**config.mk**
```make
export PLATFORM = asap7
export DESIGN_NAME = rom_loader_flat
export DESIGN_NICKNAME = d
export VERILOG_FILES = /design/src/rtl/hack_pkg.sv /design/src/rtl/rom_loader_if.sv /design/src/rtl/rom_loader_csum.sv /design/src/rtl/rom_loader.sv /design/src/flat_wrapper.sv
export SDC_FILE = /design/constraint.sdc
export NUM_CORES = 1
export LEC_CHECK = 0
export ABC_CLOCK_PERIOD_IN_PS = 470
export BUFFER_PORTS_ARGS = -buffer_cell BUFx2_ASAP7_75t_R
export CORE_MARGIN = 1.5
export CORE_UTILIZATION = 59
export CORNER = TC
export DETAILED_ROUTE_END_ITERATION = 8
export PLACE_DENSITY = 0.81
export SETUP_SLACK_MARGIN = 10.0
export SLEW_MARGIN = 20
export SYNTH_ARGS = -nofsm -noshare
export SYNTH_HDL_FRONTEND = slang
export SYNTH_HIERARCHICAL = 1
export SYNTH_MINIMUM_KEEP_SIZE = 0
export SYNTH_SLANG_ARGS = --single-unit
```
**constraint.sdc**
```tcl
# times in ps, capacitances in fF
create_clock -name clk -period 470 [get_ports clk]
set_clock_uncertainty 10 [all_clocks]
set_input_delay 70.5 -clock clk [delete_from_list [all_inputs] [get_ports clk]]
set_output_delay 70.5 -clock clk [all_outputs]
set_load 10 [all_outputs]
```
**src/rtl/hack_pkg.sv**
```systemverilog
// Shared definitions for the Hack instruction-store loader: word geometry,
// frame layout constants and the loader state encoding.
package hack_pkg;

  localparam int HACK_ADDR_W    = 15;
  localparam int HACK_DATA_W    = 16;
  localparam int HACK_MAX_WORDS = 32768;

  localparam int FRAME_LEN_BYTES      = 2;
  localparam int FRAME_BYTES_PER_WORD = 2;
  localparam logic [7:0] FRAME_SUM_OK = 8'h00;

  typedef enum logic [2:0] {
    IDLE,
    LEN_HI,
    LEN_LO,
    DATA_HI,
    DATA_LO,
    CSUM,
    DONE,
    ERR
  } loader_state_e;

  // A session spans every state that consumes frame bytes.
  function automatic logic in_session(input loader_state_e s);
    return (s == LEN_HI) || (s == LEN_LO) || (s == DATA_HI) ||
           (s == DATA_LO) || (s == CSUM);
  endfunction

endpackage

```
**src/rtl/rom_loader_if.sv**
```systemverilog
// Byte stream link (valid/ready) from the host into the loader.
interface rom_loader_if;
  logic [7:0] data;
  logic       valid;
  logic       ready;

  modport master (output data, output valid, input ready);
  modport slave  (input data, input valid, output ready);
endinterface

```
**src/rtl/rom_loader_csum.sv**
```systemverilog
// 8-bit running sum of frame bytes; zero_next reports whether adding the
// current byte would bring the total to zero.
module rom_loader_csum
  import hack_pkg::*;
(
  input  logic       clk,
  input  logic       rst_n,
  input  logic       clear,
  input  logic       add_en,
  input  logic [7:0] add_data,
  output logic       zero_next
);

  logic [7:0] sum_q;
  logic [7:0] sum_d;
  logic [7:0] sum_plus;

  assign sum_plus  = sum_q + add_data;
  assign zero_next = (sum_plus == FRAME_SUM_OK);

  always_comb begin
    sum_d = sum_q;
    if (clear) begin
      sum_d = 8'h00;
    end else if (add_en) begin
      sum_d = sum_plus;
    end
  end

  always_ff @(posedge clk or negedge rst_n) begin
    if (!rst_n) begin
      sum_q <= 8'h00;
    end else begin
      sum_q <= sum_d;
    end
  end

endmodule

```
**src/rtl/rom_loader.sv**
```systemverilog
// Frames a host byte stream into 16-bit Hack words and writes them into the
// instruction memory, holding the CPU in reset until a load verifies.
module rom_loader
  import hack_pkg::*;
#(
  parameter int          ADDR_W    = HACK_ADDR_W,
  parameter int          DATA_W    = HACK_DATA_W,
  parameter int unsigned MAX_WORDS = HACK_MAX_WORDS
) (
  input  logic              clk,
  input  logic              rst_n,
  input  logic              start,
  rom_loader_if.slave       in_if,
  output logic              wr_en,
  output logic [ADDR_W-1:0] wr_addr,
  output logic [DATA_W-1:0] wr_data,
  output logic              cpu_reset,
  output logic              busy,
  output logic              done,
  output logic              error,
  output logic [ADDR_W:0]   words_loaded
);

  loader_state_e     state_q, state_d;
  logic [15:0]       len_q, len_d;
  logic [7:0]        hi_q, hi_d;
  logic [ADDR_W:0]   words_q, words_d;
  logic              wr_en_q, wr_en_d;
  logic [ADDR_W-1:0] wr_addr_q, wr_addr_d;
  logic [DATA_W-1:0] wr_data_q, wr_data_d;

  logic              accept;
  logic              csum_clear;
  logic              csum_zero;
  logic [15:0]       len_full;
  logic [ADDR_W:0]   words_inc;

  assign busy         = in_session(state_q);
  assign in_if.ready  = busy;
  assign accept       = busy && in_if.valid;
  assign done         = (state_q == DONE);
  assign error        = (state_q == ERR);
  assign cpu_reset    = (state_q != IDLE) && (state_q != DONE);
  assign wr_en        = wr_en_q;
  assign wr_addr      = wr_addr_q;
  assign wr_data      = wr_data_q;
  assign words_loaded = words_q;

  assign len_full  = {len_q[15:8], in_if.data};
  assign words_inc = words_q + 1'b1;

  rom_loader_csum u_csum (
    .clk       (clk),
    .rst_n     (rst_n),
    .clear     (csum_clear),
    .add_en    (accept),
    .add_data  (in_if.data),
    .zero_next (csum_zero)
  );

  always_comb begin
    state_d    = state_q;
    len_d      = len_q;
    hi_d       = hi_q;
    words_d    = words_q;
    wr_en_d    = 1'b0;
    wr_addr_d  = wr_addr_q;
    wr_data_d  = wr_data_q;
    csum_clear = 1'b0;

    unique case (state_q)
      IDLE, DONE, ERR: begin
        if (start) begin
          state_d    = LEN_HI;
          words_d    = '0;
          csum_clear = 1'b1;
        end
      end
      LEN_HI: begin
        if (accept) begin
          len_d[15:8] = in_if.data;
          state_d     = LEN_LO;
        end
      end
      LEN_LO: begin
        if (accept) begin
          len_d = len_full;
          if (32'(len_full) > MAX_WORDS) begin
            state_d = ERR;
          end else if (len_full == 16'h0000) begin
            state_d = CSUM;
          end else begin
            state_d = DATA_HI;
          end
        end
      end
      DATA_HI: begin
        if (accept) begin
          hi_d    = in_if.data;
          state_d = DATA_LO;
        end
      end
      DATA_LO: begin
        // The write address is the pre-increment count, so word k lands at k.
        if (accept) begin
          wr_en_d   = 1'b1;
          wr_addr_d = words_q[ADDR_W-1:0];
          wr_data_d = DATA_W'({hi_q, in_if.data});
          words_d   = words_inc;
          state_d   = (32'(words_inc) == 32'(len_q)) ? CSUM : DATA_HI;
        end
      end
      CSUM: begin
        if (accept) begin
          state_d = csum_zero ? DONE : ERR;
        end
      end
      default: state_d = IDLE;
    endcase
  end

  always_ff @(posedge clk or negedge rst_n) begin
    if (!rst_n) begin
      state_q   <= IDLE;
      len_q     <= '0;
      hi_q      <= '0;
      words_q   <= '0;
      wr_en_q   <= 1'b0;
      wr_addr_q <= '0;
      wr_data_q <= '0;
    end else begin
      state_q   <= state_d;
      len_q     <= len_d;
      hi_q      <= hi_d;
      words_q   <= words_d;
      wr_en_q   <= wr_en_d;
      wr_addr_q <= wr_addr_d;
      wr_data_q <= wr_data_d;
    end
  end

endmodule

```
**src/flat_wrapper.sv**
```systemverilog
// flat-port wrapper written by rule: the top's interface ports become plain ports
module rom_loader_flat import hack_pkg::*;
#(
  parameter int          ADDR_W    = HACK_ADDR_W,
  parameter int          DATA_W    = HACK_DATA_W,
  parameter int unsigned MAX_WORDS = HACK_MAX_WORDS
)
  (clk, rst_n, start, wr_en, wr_addr, wr_data, cpu_reset, busy, done, error, words_loaded, in_if_data, in_if_valid, in_if_ready);
  rom_loader_if in_if_i ();
  input  logic clk;
  input  logic rst_n;
  input  logic start;
  output logic wr_en;
  output logic [ADDR_W-1:0] wr_addr;
  output logic [DATA_W-1:0] wr_data;
  output logic cpu_reset;
  output logic busy;
  output logic done;
  output logic error;
  output logic [ADDR_W:0] words_loaded;
  input wire logic [$bits(in_if_i.data)-1:0] in_if_data;
  input wire logic [$bits(in_if_i.valid)-1:0] in_if_valid;
  output wire logic [$bits(in_if_i.ready)-1:0] in_if_ready;
  assign in_if_i.data = in_if_data;
  assign in_if_i.valid = in_if_valid;
  assign in_if_ready = in_if_i.ready;
  rom_loader #(.ADDR_W(ADDR_W), .DATA_W(DATA_W), .MAX_WORDS(MAX_WORDS)) u_core (.clk(clk), .rst_n(rst_n), .start(start), .in_if(in_if_i), .wr_en(wr_en), .wr_addr(wr_addr), .wr_data(wr_data), .cpu_reset(cpu_reset), .busy(busy), .done(done), .error(error), .words_loaded(words_loaded));
endmodule
```
Word level (Yosys, flattened, before mapping) --
Cells that the tools add are included.
Storage, ports and cells: output and inout bits 53, register bits 83
Operators by class: bitwise operators 1, $lt $le $gt $ge 1, $add $sub $neg 2, eq/ne operators 15, reductions and logical operators 19, mux-type cells 22
Operators by type and width (number):
- $mux W16 | 2
- $pmux W16 S2 | 1
- $mux W3 | 9
- $mux W8 | 3
- $pmux W3 S6 | 1
- $add A16 B1 Y16 const B | 1
- $eq A16 B16 Y1 | 1
- $gt A16 B16 Y1 const B | 1
- $logic_not A16 Y1 | 1
- $pmux W8 S2 | 1
- $eq A3 B3 Y1 const B | 4
- $ne A2 B1 Y1 const B | 5
- $add A8 B8 Y8 | 1
- $logic_not A8 Y1 | 1
- $eq A3 B2 Y1 const B | 2
- $reduce_and A2 Y1 | 3
- $reduce_and A3 Y1 | 2
- $reduce_and A6 Y1 | 1
- $mux W1 | 5
- $logic_or A1 B1 Y1 | 4
- $reduce_bool A2 Y1 | 2
- $eq A3 B1 Y1 const B | 1
- $logic_not A3 Y1 | 1
- $ne A3 B3 Y1 const B | 1
- 5 further kinds | 6

Logic depth before layout (Yosys ltp) --
Gate-level depths: netlist of the first run.
word-level depth 8, depth in mapped cells 12, depth with buffers taken out 12

By module --
The synthesis of the first run kept the hierarchy.
By module, submodules not included:
- rom_loader | sequential area each 28.431 µm², area each 59.501 µm², cells an instance 421, instances 1
- rom_loader_csum | sequential area each 3.033 µm², area each 11.329 µm², cells an instance 87, instances 1

Worst setup path before layout of the first run --
OpenSTA, ideal clock, no wires.
path type register -> register, from reg u_core.words_q[4] (netlist: u_core/words_loaded[4]), to reg u_core.state_q[2], slack 86.8 ps, library setup time 18.7 ps, clock period less this slack 383.2 ps, path buffers 1, cell stages (with the launch flop) 9, data arrival time 354.5 ps, path through DFFASRHQNx1 BUFx6f OR5x1 OR3x2 OR3x2 NAND2x1 AND5x1 AND5x2 AO21x2
Between the ends: word-level cells in the longest chain between the ends 5
Ends and longest elaborated chain:
- start, declared | RTL line rom_loader.sv:27 | logic [ADDR_W:0] words_q, words_d;
- start signal, assigned | RTL line rom_loader.sv:135 | words_q <= words_d;
- $add A16 B1 Y16 | RTL line rom_loader.sv:50 | assign words_inc = words_q + 1'b1;
- $eq A16 B16 Y1 | RTL line rom_loader.sv:110 | state_d = (32'(words_inc) == 32'(len_q)) ? CSUM : DATA_HI;
- $mux W3 | RTL line rom_loader.sv:110
- $mux W3 | RTL line rom_loader.sv:105 | if (accept) begin
- $pmux W3 S6 | RTL line rom_loader.sv:71 | unique case (state_q)
- end signal, assigned | RTL line rom_loader.sv:132 | state_q <= state_d;
- end, declared | RTL line rom_loader.sv:24 | loader_state_e state_q, state_d;
No other way between the ends. The select of a mux whose other input is x is not followed. A chain may end at the register's enable or synchronous reset.

Worst setup path in the final report of the first run --
from reg u_core.words_q[3] (netlist: u_core/words_loaded[3]), to reg u_core.state_q[2]
The elaborated chain is that of the path after synthesis.

==> results of run 1 <==
[state kept, by name (all words and copies together), names as in the netlist]
| signal | cells |
|---|---|
| u_core/u_csum/sum_q | 8 |
| u_core/wr_en | 1 |
| u_core/state_q | 3 |
| u_core/wr_addr | 15 |
| u_core/hi_q | 8 |
| u_core/len_q | 16 |
| u_core/wr_data | 16 |
| u_core/words_loaded | 16 |
[layer usage]
| metal | GRT usage (%) | wire length (um) | up-vias |
|---|---|---|---|
| M1 | - | - | 1842 |
| M2 | 19.18 | 493 | 2708 |
| M3 | 19.25 | 748 | 300 |
| M4 | 1.861 | 115 | 51 |
| M5 | 2.597 | 41 | 0 |
| M6 | 0 | 0 | 0 |
| M7 | 0 | 0 | - |
[cell families after synthesis]
group,after synthesis,synth area share [%]
simple gates,146,19.08
compound gates,128,19.45
buf+inv,111,8.316
flops,83,44.42
xor+xnor,34,7.760
fa+ha+maj,4,0.8440
other cells,2,0.1235
[worst max-delay path by stage]
stage	slack, ps	start	end
after floorplan	87	u_core/words_loaded[4]	u_core/state_q[2]
after CTS	68	u_core/words_loaded[3]	u_core/state_q[2]
after global routing	60	u_core/words_loaded[3]	u_core/state_q[2]
after detailed placement	71	u_core/words_loaded[3]	u_core/state_q[2]
final	66	u_core/words_loaded[3]	u_core/state_q[2]
after global placement	76	in_if_data[0]	u_core/state_q[0]
[synthesized netlist by cell type (all sizes together), types with 10 or more instances]
cell type	instances	area, um^2
AND2	25	2.187
AO21	50	4.389
AOI21	10	1.166
BUF	29	2.304
DFFASRHQN	83	31.46
INV	82	3.587
NAND2	37	3.237
NOR2	31	2.712
OA21	26	2.654
OAI21	15	1.750
OR3	21	1.866
XNOR2	24	3.864
XOR2	10	1.633
[through the flow]
step	setup WS, ps	area (um^2)	utilization [%]	power [W]
4_1_cts	68.25	81.66	69.32	0.001221
6_report	65.57	81.66	69.32	0.001217
3_5_place_dp	71.12	80.04	67.95	0.001098
5_1_grt	60.08	81.66	69.32	0.001257
2_1_floorplan	86.78	74.37	-	0.0009980
3_3_place_gp	76.44	80.04	67.95	0.001088
[area by class of cell]
class / count / area (um^2)
Fill cell: 644 / 36.14
Clock buffer: 11 / 1.166
Multi-Input combinational cell: 312 / 33.39
Timing Repair Buffer: 73 / 5.628
Tie cell: 83 / 3.630
Inverter: 82 / 3.601
Tap cell: 80 / 2.333
Sequential cell: 83 / 31.46
Clock inverter: 5 / 0.4520
[power by group through the flow]
stage          clock network [W]  registers (W)  logic, W
2_1_floorplan                  0       0.000376  0.000622
3_3_place_gp                   0       0.000397  0.000691
3_5_place_dp                   0       0.000399  0.000699
4_1_cts                 0.000126       0.000393  0.000701
5_1_grt                 0.000132       0.000399  0.000725
6_report                0.000125       0.000393  0.000699
[worst max-delay path, delay by kind of cell, from the launching register on]
kind | cells | cell delay [ps]
and+or+nand+nor | 6 | 270
DFF | 1 | 84
AOI/OAI and AO/OA | 1 | 23
==> summary.log, run 1 <==
[die] core area 117.8 um^2
[critical_path] RR Endpoint u_core/state_q[2]
[routing] total wire length after detailed routing 1399 um
[die] Initial Util 60.12%
[power] Clock power frac 10.3%
[routing] Pre-Repair DR Iteration Count 4
[clock_network] clock transition at the register clock pins on the worst setup and hold paths after CTS 26 ps
[timing] timing-limited maximum frequency 2473 MHz
[placement] routability-driven placement congestion ratio 0.5224
[timing] share of the clock period used by the worst path 86.05%
[global_route] wire length of the first global-routing pass 2253 um
[routing] final routed DRC violation total 0
[die] DIE AREA 194.8 um^2
[flow_run] max-cap check violation count 0
[power] combinational cell fraction of total power 57.4%
[clock_network] post-CTS setup buffers 0
[die] number of placed I/O pins 65
[global_route] vias in the first global route 4632
[critical_path] minimum setup slack among reg-to-reg paths 66 ps
[routing] violation count after the first detailed-route iteration 131
[layout] top library cells by usage in the layout, fill and taps aside DFFASRHQNx1_ASAP7_75t_R (83), TIEHIx1_ASAP7_75t_R (83), INVx1_ASAP7_75t_R (81)
[global_route] pin count of the biggest net entering global routing 48
[clock_network] root cell of the clock tree BUFx4_ASAP7_75t_R
[die] standard-cell row count 40
[placement] HPWL Detailed 1059 um
[global_route] total routing usage reported by global routing 8.841%
[critical_path] Setup crit end kind register
[critical_path] most prevalent standard cell on the critical path OR3x2_ASAP7_75t_R
[clock_network] H-Tree Depth 3
[power] P_sw 0.0005665 W
[critical_path] launch instance of the worst register-to-register path u_core/words_loaded[3]
[synth] most frequently used flop master after synthesis DFFASRHQNx1_ASAP7_75t_R
[timing] Final Hold Fails 0
[clock_network] hold_buf cts 0
[power] maximum ir drop on the vdd rail 0.009095 V
[critical_path] arrival time at the worst endpoint 443 ps
[layout] Layout Nets 657
[power] power density of the placed cells 14910 nW/um^2
[critical_path] crit-path cells OR5x1 > OR3x2 > OR3x2 > NAND2x1 > AND5x1 > AND5x2 > AO21x2
[synth] Seq cells post-synth 83
[synth] Synthesis Warnings 34
[critical_path] largest fanout of any net on the critical path 7
[power] Switching Fraction 46.53%
[die] DIE HEIGHT 13.96 um
[synth] number of different library cells in the post-synthesis netlist 42
[routing] average wire length per cell after detail routing 1.919 um
[synth] Avg Inst Size Synth 0.1394 um^2
[global_route] residual overflow from global routing 0
[power] leakage component of the power 54.52 nW
[timing] setup tns final 0 ps
[layout] Diodes inserted 0
[worst_hold_path] min-delay worst type in2async
[critical_path] sort of element at the start of the critical path register
[layout] final non-filler cell total 729
[critical_path] Critical Path RT 509 ps
[layout] P&R area growth vs syn 15.29%
[timing] normalized max-slew margin 44.54%
[critical_path] cell with the largest stage delay on the worst path DFFASRHQNx1_ASAP7_75t_R
[synth] share of async-settable or async-resettable flops after synthesis 100.0%
[critical_path] Setup Crit Path Kind reg2reg
[timing] number of max-slew violations in the final report 0
[power] Flop pwr share 32.3%
[synth] part of the Yosys area used for sequential elements 44.42%
[clock_network] CTS buffer count 9
[clock_network] clock insertion delay at the later pin of the skew report 64 ps
[timing] setup-violating endpoint count in the final report 0
[timing] setup repair after global routing missed its margin no
[placement] count of port buffers added during placement 64
[routing] vias after detailed routing 4901
[routing] Avg Vias per Cell 6.723
[timing] pin slew with the least headroom to its limit 177.5 ps
[clock_network] clock tree from TritonCTS built
[placement] placed insts 713
[critical_path] delay contributed by the slowest stage of the critical path 84 ps
[layout] fraction of final layout cells with drive strength greater than 1 30.05%
[die] width of the chip 13.96 um
[clock_network] clk sink count 83
[clock_network] number of cells upsized or downsized after cts 0
[clock_network] buffers from clock root to sink, at most 2
[power] Internal Dissipation 0.0006508 W
[timing] final worst path period need 404.4 ps
[synth] number of standard cells after synthesis 508
[critical_path] depth of the most critical reg-to-reg path 7
[timing] worst hold margin 15.08 ps
[run_status] result of the run finished clean
[routing] DRT antenna net count 0
[synth] post-synthesis instance area 70.83 um^2
(Power assumes the default switching activity.)
==> run 2, diff against run 1 <==
Settings changed: BUFFER_PORTS_ARGS -buffer_cell BUFx2_ASAP7_75t_R to -buffer_cell BUFx3_ASAP7_75t_R, SYNTH_HIERARCHICAL 1 to unset, SYNTH_MINIMUM_KEEP_SIZE 0 to unset.
==> run 2 against run 1 <==
Against the previous run: cell count fell by 3.4%; first-iteration DRC count is 19% lower; sequential power is 2% higher; non-clock buffer count stayed put; largest power group unchanged; synthesized cell count shrank 5.7%; routed wire length is 4.5% lower; design area fell by 0.95%; critical path type unchanged; critical endpoint is now u_core.state_q[2]; sequential cell count is the same.
==> summary.log, run 2 <==
[die] width of the chip 13.76 um [-1.4%]
[run_status] result of the run finished clean
[clock_network] buffers from clock root to sink, at most 2 [unchanged]
[clock_network] clk sink count 83 [unchanged]
[timing] pin slew with the least headroom to its limit 143.3 ps [-34.12 ps]
[global_route] GRT M4 Usage 2.811% [+0.95 points]
[global_route] M3 global-route usage 17.79% [-1.5 points]
[synth] Synthesis Warnings 1 [-97%]
[clock_network] hold_buf cts 0 [unchanged]
[power] power density of the placed cells 15300 nW/um^2 [+2.7%]
[global_route] pin count of the biggest net entering global routing 84 [+75%]
[critical_path] launch instance of the worst register-to-register path u_core.words_loaded[2]
[die] DIE AREA 189.2 um^2 [-2.8%]
[timing] setup-violating endpoint count in the final report 0 [unchanged]
[timing] setup tns final 0 ps [unchanged]
[timing] normalized max-slew margin 55.21% [+11 points]
[global_route] total routing usage reported by global routing 8.612% [-0.23 points]
[synth] most instantiated cells after synthesis DFFASRHQNx1_ASAP7_75t_R (83), INVx1_ASAP7_75t_R (74), AO21x1_ASAP7_75t_R (52)
[worst_hold_path] min-delay worst type in2async
[synth] number of standard cells after synthesis 479 [-5.7%]
[timing] number of max-slew violations in the final report 0 [unchanged]
[clock_network] H-Tree Depth 3 [unchanged]
[synth] top-area cell type share of the netlist area 46.09% [+1.7 points]
[timing] worst setup slack after layout 52.38 ps [-13.18 ps]
[routing] final routed DRC violation total 0 [unchanged]
[critical_path] Critical Path RT 508 ps [about the same]
[timing] Final Hold Fails 0 [unchanged]
[synth] Seq cells post-synth 83 [unchanged]
[clock_network] root cell of the clock tree BUFx4_ASAP7_75t_R
[die] standard-cell row count 39 [-2.5%]
[flow_run] max-cap check violation count 0 [unchanged]
[routing] Pre-Repair DR Iteration Count 5 [+1]
[synth] number of different library cells in the post-synthesis netlist 34 [-19%]
[power] leakage component of the power 56.27 nW [+3.2%]
[synth] Avg Inst Size Synth 0.1425 um^2 [+2.2%]
[routing] average wire length per cell after detail routing 1.898 um [-1.1%]
[layout] top library cells by usage in the layout, fill and taps aside DFFASRHQNx1_ASAP7_75t_R (83), TIEHIx1_ASAP7_75t_R (83), INVx1_ASAP7_75t_R (73)
[timing] share of the clock period used by the worst path 88.85% [+2.8 points]
[timing] final worst path period need 417.6 ps [+13.18 ps]
[layout] Diodes inserted 0 [unchanged]
[critical_path] sort of element at the start of the critical path register
[critical_path] Setup crit start u_core.words_loaded[2]
[die] DIE HEIGHT 13.76 um [-1.4%]
[clock_network] post-CTS setup buffers 0 [unchanged]
[synth] area leader, netlist DFFASRHQNx1_ASAP7_75t_R
[global_route] M2 capacity usage during global routing 19.21% [+0.025 points]
[routing] Avg Vias per Cell 6.751 [+0.42%]
[placement] routability-driven placement congestion ratio 0.5408 [+3.5%]
[synth] post-synthesis instance area 68.26 um^2 [-3.6%]
[routing] total wire length after detailed routing 1336 um [-4.5%]
[timing] timing-limited maximum frequency 2395 MHz [-3.2%]
[critical_path] depth of the most critical reg-to-reg path 7 [unchanged]
[die] Initial Util 60.63% [+0.51 points]
[placement] setup slack after placement 56.45 ps [-14.66 ps]
[synth] top post-synthesis cells by area DFFASRHQNx1_ASAP7_75t_R (46%), AO21x1_ASAP7_75t_R (6.7%), XNOR2x2_ASAP7_75t_R (6.6%)
[critical_path] arrival time at the worst endpoint 456 ps [+13 ps]
[placement] count of port buffers added during placement 64 [unchanged]
[clock_network] CTS buffer count 9 [unchanged]
[routing] DRT antenna net count 0 [unchanged]
[clock_network] clock tree from TritonCTS built
[synth] part of the Yosys area used for sequential elements 46.09% [+1.7 points]
[layout] fraction of final layout cells with drive strength greater than 1 30.35% [+0.31 points]
[synth] most frequently used flop master after synthesis DFFASRHQNx1_ASAP7_75t_R
[timing] setup repair after global routing missed its margin no
[global_route] wire length of the first global-routing pass 2167 um [-3.8%]
[routing] vias after detailed routing 4753 [-3.0%]
[layout] Layout Nets 634 [-3.5%]
[clock_network] number of cells upsized or downsized after cts 0 [unchanged]
[routing] violation count after the first detailed-route iteration 106 [-19%]
[layout] P&R area growth vs syn 18.50%
[synth] dominant cell by count in the synthesized netlist DFFASRHQNx1_ASAP7_75t_R
[critical_path] Setup Crit Path Kind reg2reg
[clock_network] clock insertion delay at the later pin of the skew report 64 ps [about the same]
[global_route] vias in the first global route 4425 [-4.5%]
[global_route] residual overflow from global routing 0 [unchanged]
[die] number of placed I/O pins 65 [unchanged]
[critical_path] largest fanout of any net on the critical path 5 [-2]
[clock_network] clock transition at the register clock pins on the worst setup and hold paths after CTS 24 ps [-2 ps]
[placement] HPWL Detailed 974.6 um [-7.9%]
[critical_path] Setup crit end kind register
[global_route] most used routing layer in global routing M2
[power] maximum ir drop on the vdd rail 0.007575 V [-17%]
[synth] share of async-settable or async-resettable flops after synthesis 100.0% [unchanged]
[die] core area 112.6 um^2 [-4.4%]
## run 2: changes by cell type after synthesis, moves of 4 or more
cell,change
OA211x2_ASAP7_75t_R,-6
INVx1_ASAP7_75t_R,-8
OR3x1_ASAP7_75t_R,-6
AO32x1_ASAP7_75t_R,+4
OR2x2_ASAP7_75t_R,+5
XNOR2x2_ASAP7_75t_R,+5
OR4x1_ASAP7_75t_R,-4
NAND2x1_ASAP7_75t_R,-11
AO22x1_ASAP7_75t_R,+4
OAI21x1_ASAP7_75t_R,-4
## run 2: power by group
group	switching, W	internal (W)	total [W]
clock network	0.0000707	0.0000574	0.000128
registers	0.0000784	0.000321	0.000400
logic	0.000411	0.000299	0.000710
total	0.000560	0.000678	0.00124
## run 2: area by class of cell
| type | instances | area [um^2] |
|---|---|---|
| clock buffer | 13 | 1.443 |
| multi-input combinational | 297 | 31.68 |
| tie | 83 | 3.630 |
| sequential | 83 | 31.46 |
| timing repair buffer | 73 | 6.896 |
| tap | 78 | 2.274 |
| clock inverter | 3 | 0.2479 |
| fill | 590 | 31.70 |
| inverter | 74 | 3.251 |
## run 2: critical path, cell delays in order, from the launching register on
cell	delay, ps
DFFASRHQNx1_ASAP7_75t_R	76
OR5x1_ASAP7_75t_R	68
OR5x1_ASAP7_75t_R	66
OR4x1_ASAP7_75t_R	55
XNOR2x1_ASAP7_75t_R	18
AND5x1_ASAP7_75t_R	38
AND5x1_ASAP7_75t_R	47
AO21x1_ASAP7_75t_R	23
## run 2: per-stage QoR
stage,std cells,utilization (%),cell area [um^2],hold WS (ps),total power [W]
after floorplan,561,-,71.85,39.34,0.0009865
after global placement,685,69.71,78.48,47.74,0.001104
after CTS,701,71.21,80.18,21.35,0.001240
after global routing,704,71.85,80.89,10.03,0.001279
final,704,71.85,80.89,11.27,0.001238
after detailed placement,685,69.71,78.48,47.89,0.001113
## run 2: metal layers
metal  vias up  wire (um)
M4          54        144
M7           -          0
M6           0          0
M2        2613        472
M1        1766          -
M5           0         39
M3         320        679
## run 2: path summary, 6_finish.rpt
| check | end | slack (ps) |
|---|---|---|
| hold reg to reg | u_core.wr_addr[9] | 47 |
| max in group asynchronous | u_core.len_q[1] | 333 |
| hold / removal | u_core.wr_data[10] | 11 |
| setup reg to reg | u_core.state_q[2] | 52 |
| setup / recovery | u_core.state_q[2] | 52 |
| min in group clk | u_core.len_q[14] | 23 |
## run 2: cells by family after synthesis
kind of cell	synth area share [%]
flip-flops	46.09
buffers and inverters	7.433
XOR/XNOR	9.013
AO/OA/AOI/OAI	19.50
AND/OR/NAND/NOR	17.21
adder cells (fa/ha/maj)	0.6835
other	0.06408
==> run 3, diff against run 2 <==
Settings changed: ABC_AREA set to 1, ABC_CLOCK_PERIOD_IN_PS 470 to 330, CORE_UTILIZATION 59 to 54, PLACE_DENSITY 0.81 to 0.78.
Clock period 470 ps to 330 ps, I/O delays scaled along.
==> run 3 against run 2 <==
Against the previous run: area after synthesis up 8.5%; total power is 22% higher; die area up 14%; maximum frequency up 29%; critical path type unchanged; combinational power grew 21%; critical endpoint is now u_core.state_q[1]; sequential power up 13%.
==> summary.log, run 3 <==
[clock_network] CTS buffer count 9 [unchanged]
[routing] final routed DRC violation total 0 [unchanged]
[critical_path] sort of element at the start of the critical path register
[synth] dominant cell by count in the synthesized netlist INVx1_ASAP7_75t_R
[routing] total wire length after detailed routing 1625 um [+22%]
[layout] Layout Nets 757 [+19%]
[clock_network] root cell of the clock tree BUFx4_ASAP7_75t_R
[layout] Final Core Density 69.50% [-2.3 points]
[die] standard-cell row count 42 [+7.7%]
[timing] normalized max-slew margin 51.52% [-3.7 points]
[timing] timing-limited maximum frequency 3093 MHz [+29%]
[global_route] vias in the first global route 5042 [+14%]
[timing] setup-violating endpoint count in the final report 0 [unchanged]
[layout] flip-flop and latch area 31.46 um^2 [unchanged]
[die] DIE HEIGHT 14.71 um [+7.0%]
[critical_path] Critical Path RT 369 ps [-139 ps]
[critical_path] depth of the most critical reg-to-reg path 11 [+4]
[critical_path] Worst setup endpoint u_core.state_q[1]
[synth] part of the Yosys area used for sequential elements 42.46% [-3.6 points]
[synth] number of standard cells after synthesis 547 [+14%]
[synth] area leader, netlist DFFASRHQNx1_ASAP7_75t_R
[synth] number of different library cells in the post-synthesis netlist 33 [-2.9%]
[synth] Avg Inst Size Synth 0.1355 um^2 [-5.0%]
[routing] DRT antenna net count 0 [unchanged]
[global_route] wire length of the first global-routing pass 2553 um [+18%]
[layout] P&R area growth vs syn 24.06%
[critical_path] largest fanout of any net on the critical path 4 [-1]
[power] sum of internal, switching and leakage power 0.001513 W [+22%]
[timing] pin slew with the least headroom to its limit 155.1 ps [+11.79 ps]
[power] leakage component of the power 69.47 nW [+23%]
[die] Initial Util 56.02% [-4.6 points]
[die] core area 132.3 um^2 [+17%]
[global_route] total routing usage reported by global routing 9.338% [+0.73 points]
[power] power density of the placed cells 16460 nW/um^2 [+7.6%]
[layout] Diodes inserted 0 [unchanged]
[placement] count of port buffers added during placement 64 [unchanged]
[synth] top post-synthesis cells by area DFFASRHQNx1_ASAP7_75t_R (42%), NOR2x1_ASAP7_75t_R (8.3%), AO21x1_ASAP7_75t_R (6.3%)
[routing] violation count after the first detailed-route iteration 136 [+28%]
[timing] final worst path period need 323.3 ps [-94.28 ps]
[critical_path] Setup crit end kind register
[routing] vias after detailed routing 5524 [+16%]
[synth] post-synthesis instance area 74.10 um^2 [+8.5%]
[routing] Avg Vias per Cell 6.631 [-1.8%]
[timing] share of the clock period used by the worst path 97.98% [+9.1 points]
[critical_path] arrival time at the worst endpoint 362 ps [-94 ps]
[power] maximum ir drop on the vdd rail 0.004419 V [-42%]
[timing] setup repair after global routing missed its margin yes
[clock_network] H-Tree Depth 3 [unchanged]
[clock_network] buffers from clock root to sink, at most 2 [unchanged]
[clock_network] clock insertion delay at the later pin of the skew report 66 ps [+2 ps]
[critical_path] launch instance of the worst register-to-register path u_core.words_loaded[2]
[critical_path] Setup crit start u_core.words_loaded[2]
[worst_hold_path] min-delay worst type in2reg
[clock_network] clock tree from TritonCTS built
[placement] routability-driven placement congestion ratio 0.5799 [+7.2%]
[critical_path] RR Endpoint u_core.state_q[1]
[die] width of the chip 14.71 um [+7.0%]
[synth] top-area cell type share of the netlist area 42.46% [-3.6 points]
[routing] average wire length per cell after detail routing 1.951 um [+2.8%]
[layout] fraction of final layout cells with drive strength greater than 1 28.04% [-2.3 points]
[layout] top library cells by usage in the layout, fill and taps aside BUFx3_ASAP7_75t_R (110), INVx1_ASAP7_75t_R (88), DFFASRHQNx1_ASAP7_75t_R (83), TIEHIx1_ASAP7_75t_R (83), NOR2x1_ASAP7_75t_R (68)
[timing] setup tns final 0 ps [unchanged]
[critical_path] minimum setup slack among reg-to-reg paths 7 ps [-46 ps]
[synth] Seq cells post-synth 83 [unchanged]
[clock_network] clock transition at the register clock pins on the worst setup and hold paths after CTS 27 ps [+3 ps]
[layout] leading cell type in the layout, fill and taps excluded BUFx3_ASAP7_75t_R
[flow_run] max-cap check violation count 0 [unchanged]
[routing] Pre-Repair DR Iteration Count 2 [-3]
[global_route] residual overflow from global routing 0 [unchanged]
[placement] HPWL Detailed 1220 um [+25%]
[global_route] pin count of the biggest net entering global routing 47 [-44%]
[synth] most instantiated cells after synthesis INVx1_ASAP7_75t_R (93), DFFASRHQNx1_ASAP7_75t_R (83), NOR2x1_ASAP7_75t_R (70)
[die] number of placed I/O pins 65 [unchanged]
[die] DIE AREA 216.5 um^2 [+14%]
[synth] share of async-settable or async-resettable flops after synthesis 100.0% [unchanged]
[synth] most frequently used flop master after synthesis DFFASRHQNx1_ASAP7_75t_R
[timing] Final Hold Fails 0 [unchanged]
[run_status] result of the run finished clean
[timing] number of max-slew violations in the final report 0 [unchanged]
[synth] Synthesis Warnings 1 [unchanged]
[layout] number of fill cells 657 [+11%]
[critical_path] Setup Crit Path Kind reg2reg
[clock_network] clk sink count 83 [unchanged]
[layout] Multi-input gate area 36.95 um^2 [+17%]
==> run 3: cell count changes in the layout (fill, tap and decap cells not counted), moves of 15 or more <==
cell | previous run | this run
NOR2x1_ASAP7_75t_R | 34 | 68
INVx1_ASAP7_75t_R | 73 | 88
BUFx3_ASAP7_75t_R | 69 | 110
AND3x1_ASAP7_75t_R | 8 | 32
XNOR2x2_ASAP7_75t_R | 28 | 4
NAND2x1_ASAP7_75t_R | 26 | 41
==> run 3: logic make-up after synthesis <==
| group | synth area share, % |
|---|---|
| flip-flops | 42.46 |
| AND/OR/NAND/NOR | 26.13 |
| AO/OA/AOI/OAI | 17.97 |
| other | 0.05903 |
| adder cells (fa/ha/maj) | 0.2755 |
| XOR/XNOR | 5.018 |
| buffers and inverters | 8.087 |
==> run 3: worst min path at each step <==
stage,cells past startpoint,to,start,slack [ps]
2_1_floorplan,0,u_core.hi_q[0],rst_n,18
4_1_cts,2,u_core.len_q[15],in_if_data[7],0.02
3_5_place_dp,1,u_core.wr_addr[0],u_core.wr_addr[0],50
6_report,3,u_core.len_q[12],in_if_data[4],14
5_1_grt,3,u_core.len_q[12],in_if_data[4],10
3_3_place_gp,1,u_core.wr_addr[0],u_core.wr_addr[0],48
==> run 3: report_power, final <==
part,leakage [nW],switching [W],internal (W)
clock network,2.32,0.000116,0.0000841
registers,13.4,0.0000736,0.000380
logic,53.7,0.000519,0.000341
==> run 3: through the flow <==
| step | hold WS [ps] | instance area (um^2) | cells | worst slack, ps |
|---|---|---|---|---|
| final | 13.68 | 91.93 | 833 | 6.657 |
| after global routing | 9.635 | 91.93 | 833 | -4.541 |
| after CTS | 0.01720 | 90.91 | 824 | 8.066 |
| after detailed placement | 50.50 | 87.01 | 789 | -2.068 |
| after global placement | 48.20 | 87.01 | 789 | 8.061 |
| after floorplan | 18.34 | 77.77 | 629 | -7.028 |
==> run 3: metal layers <==
layer  routed length (um)  part of all wire, %  track usage, %  vias up
M6                      0                    0               0        0
M1                      -                    -               -     2058
M2                    585                   36           21.67     3034
M3                    817                   50           19.29      381
M5                     46                  2.8           2.678        0
M7                      0                    0               0        -
M4                    175                   11           1.845       51
==> run 3: final cells by class <==
cell class                 instances  area share, %
clock buffer                      11          1.443
clock inverter                     5         0.7930
inverter                          95          4.647
multi-input combinational        347          40.19
sequential                        83          34.23
tap                               84          2.665
tie                               83          3.949
timing repair buffer             125          12.09
==> run 3: worst max-delay path, stage by stage (launching register included) <==
cell and delay [ps]:
DFFASRHQNx1_ASAP7_75t_R 77, BUFx3_ASAP7_75t_R 32, INVx3_ASAP7_75t_R 10, NAND2x2_ASAP7_75t_R 13, NOR2x2_ASAP7_75t_R 20, AND2x2_ASAP7_75t_R 30, NOR2x2_ASAP7_75t_R 17, XOR2x2_ASAP7_75t_R 37
NOR2x1_ASAP7_75t_R 12, NAND3x1_ASAP7_75t_R 18, OAI21x1_ASAP7_75t_R 13, AOI21x1_ASAP7_75t_R 15
==> run 3: timing repair <==
action,in CTS,in global routing
pin swaps,11,13
setup buffers,10,8
setup endpoints to repair,7,7
hold buffers,9,1
endpoints found under the hold margin,49,2
gates cloned,0,0
resized for setup,7,9
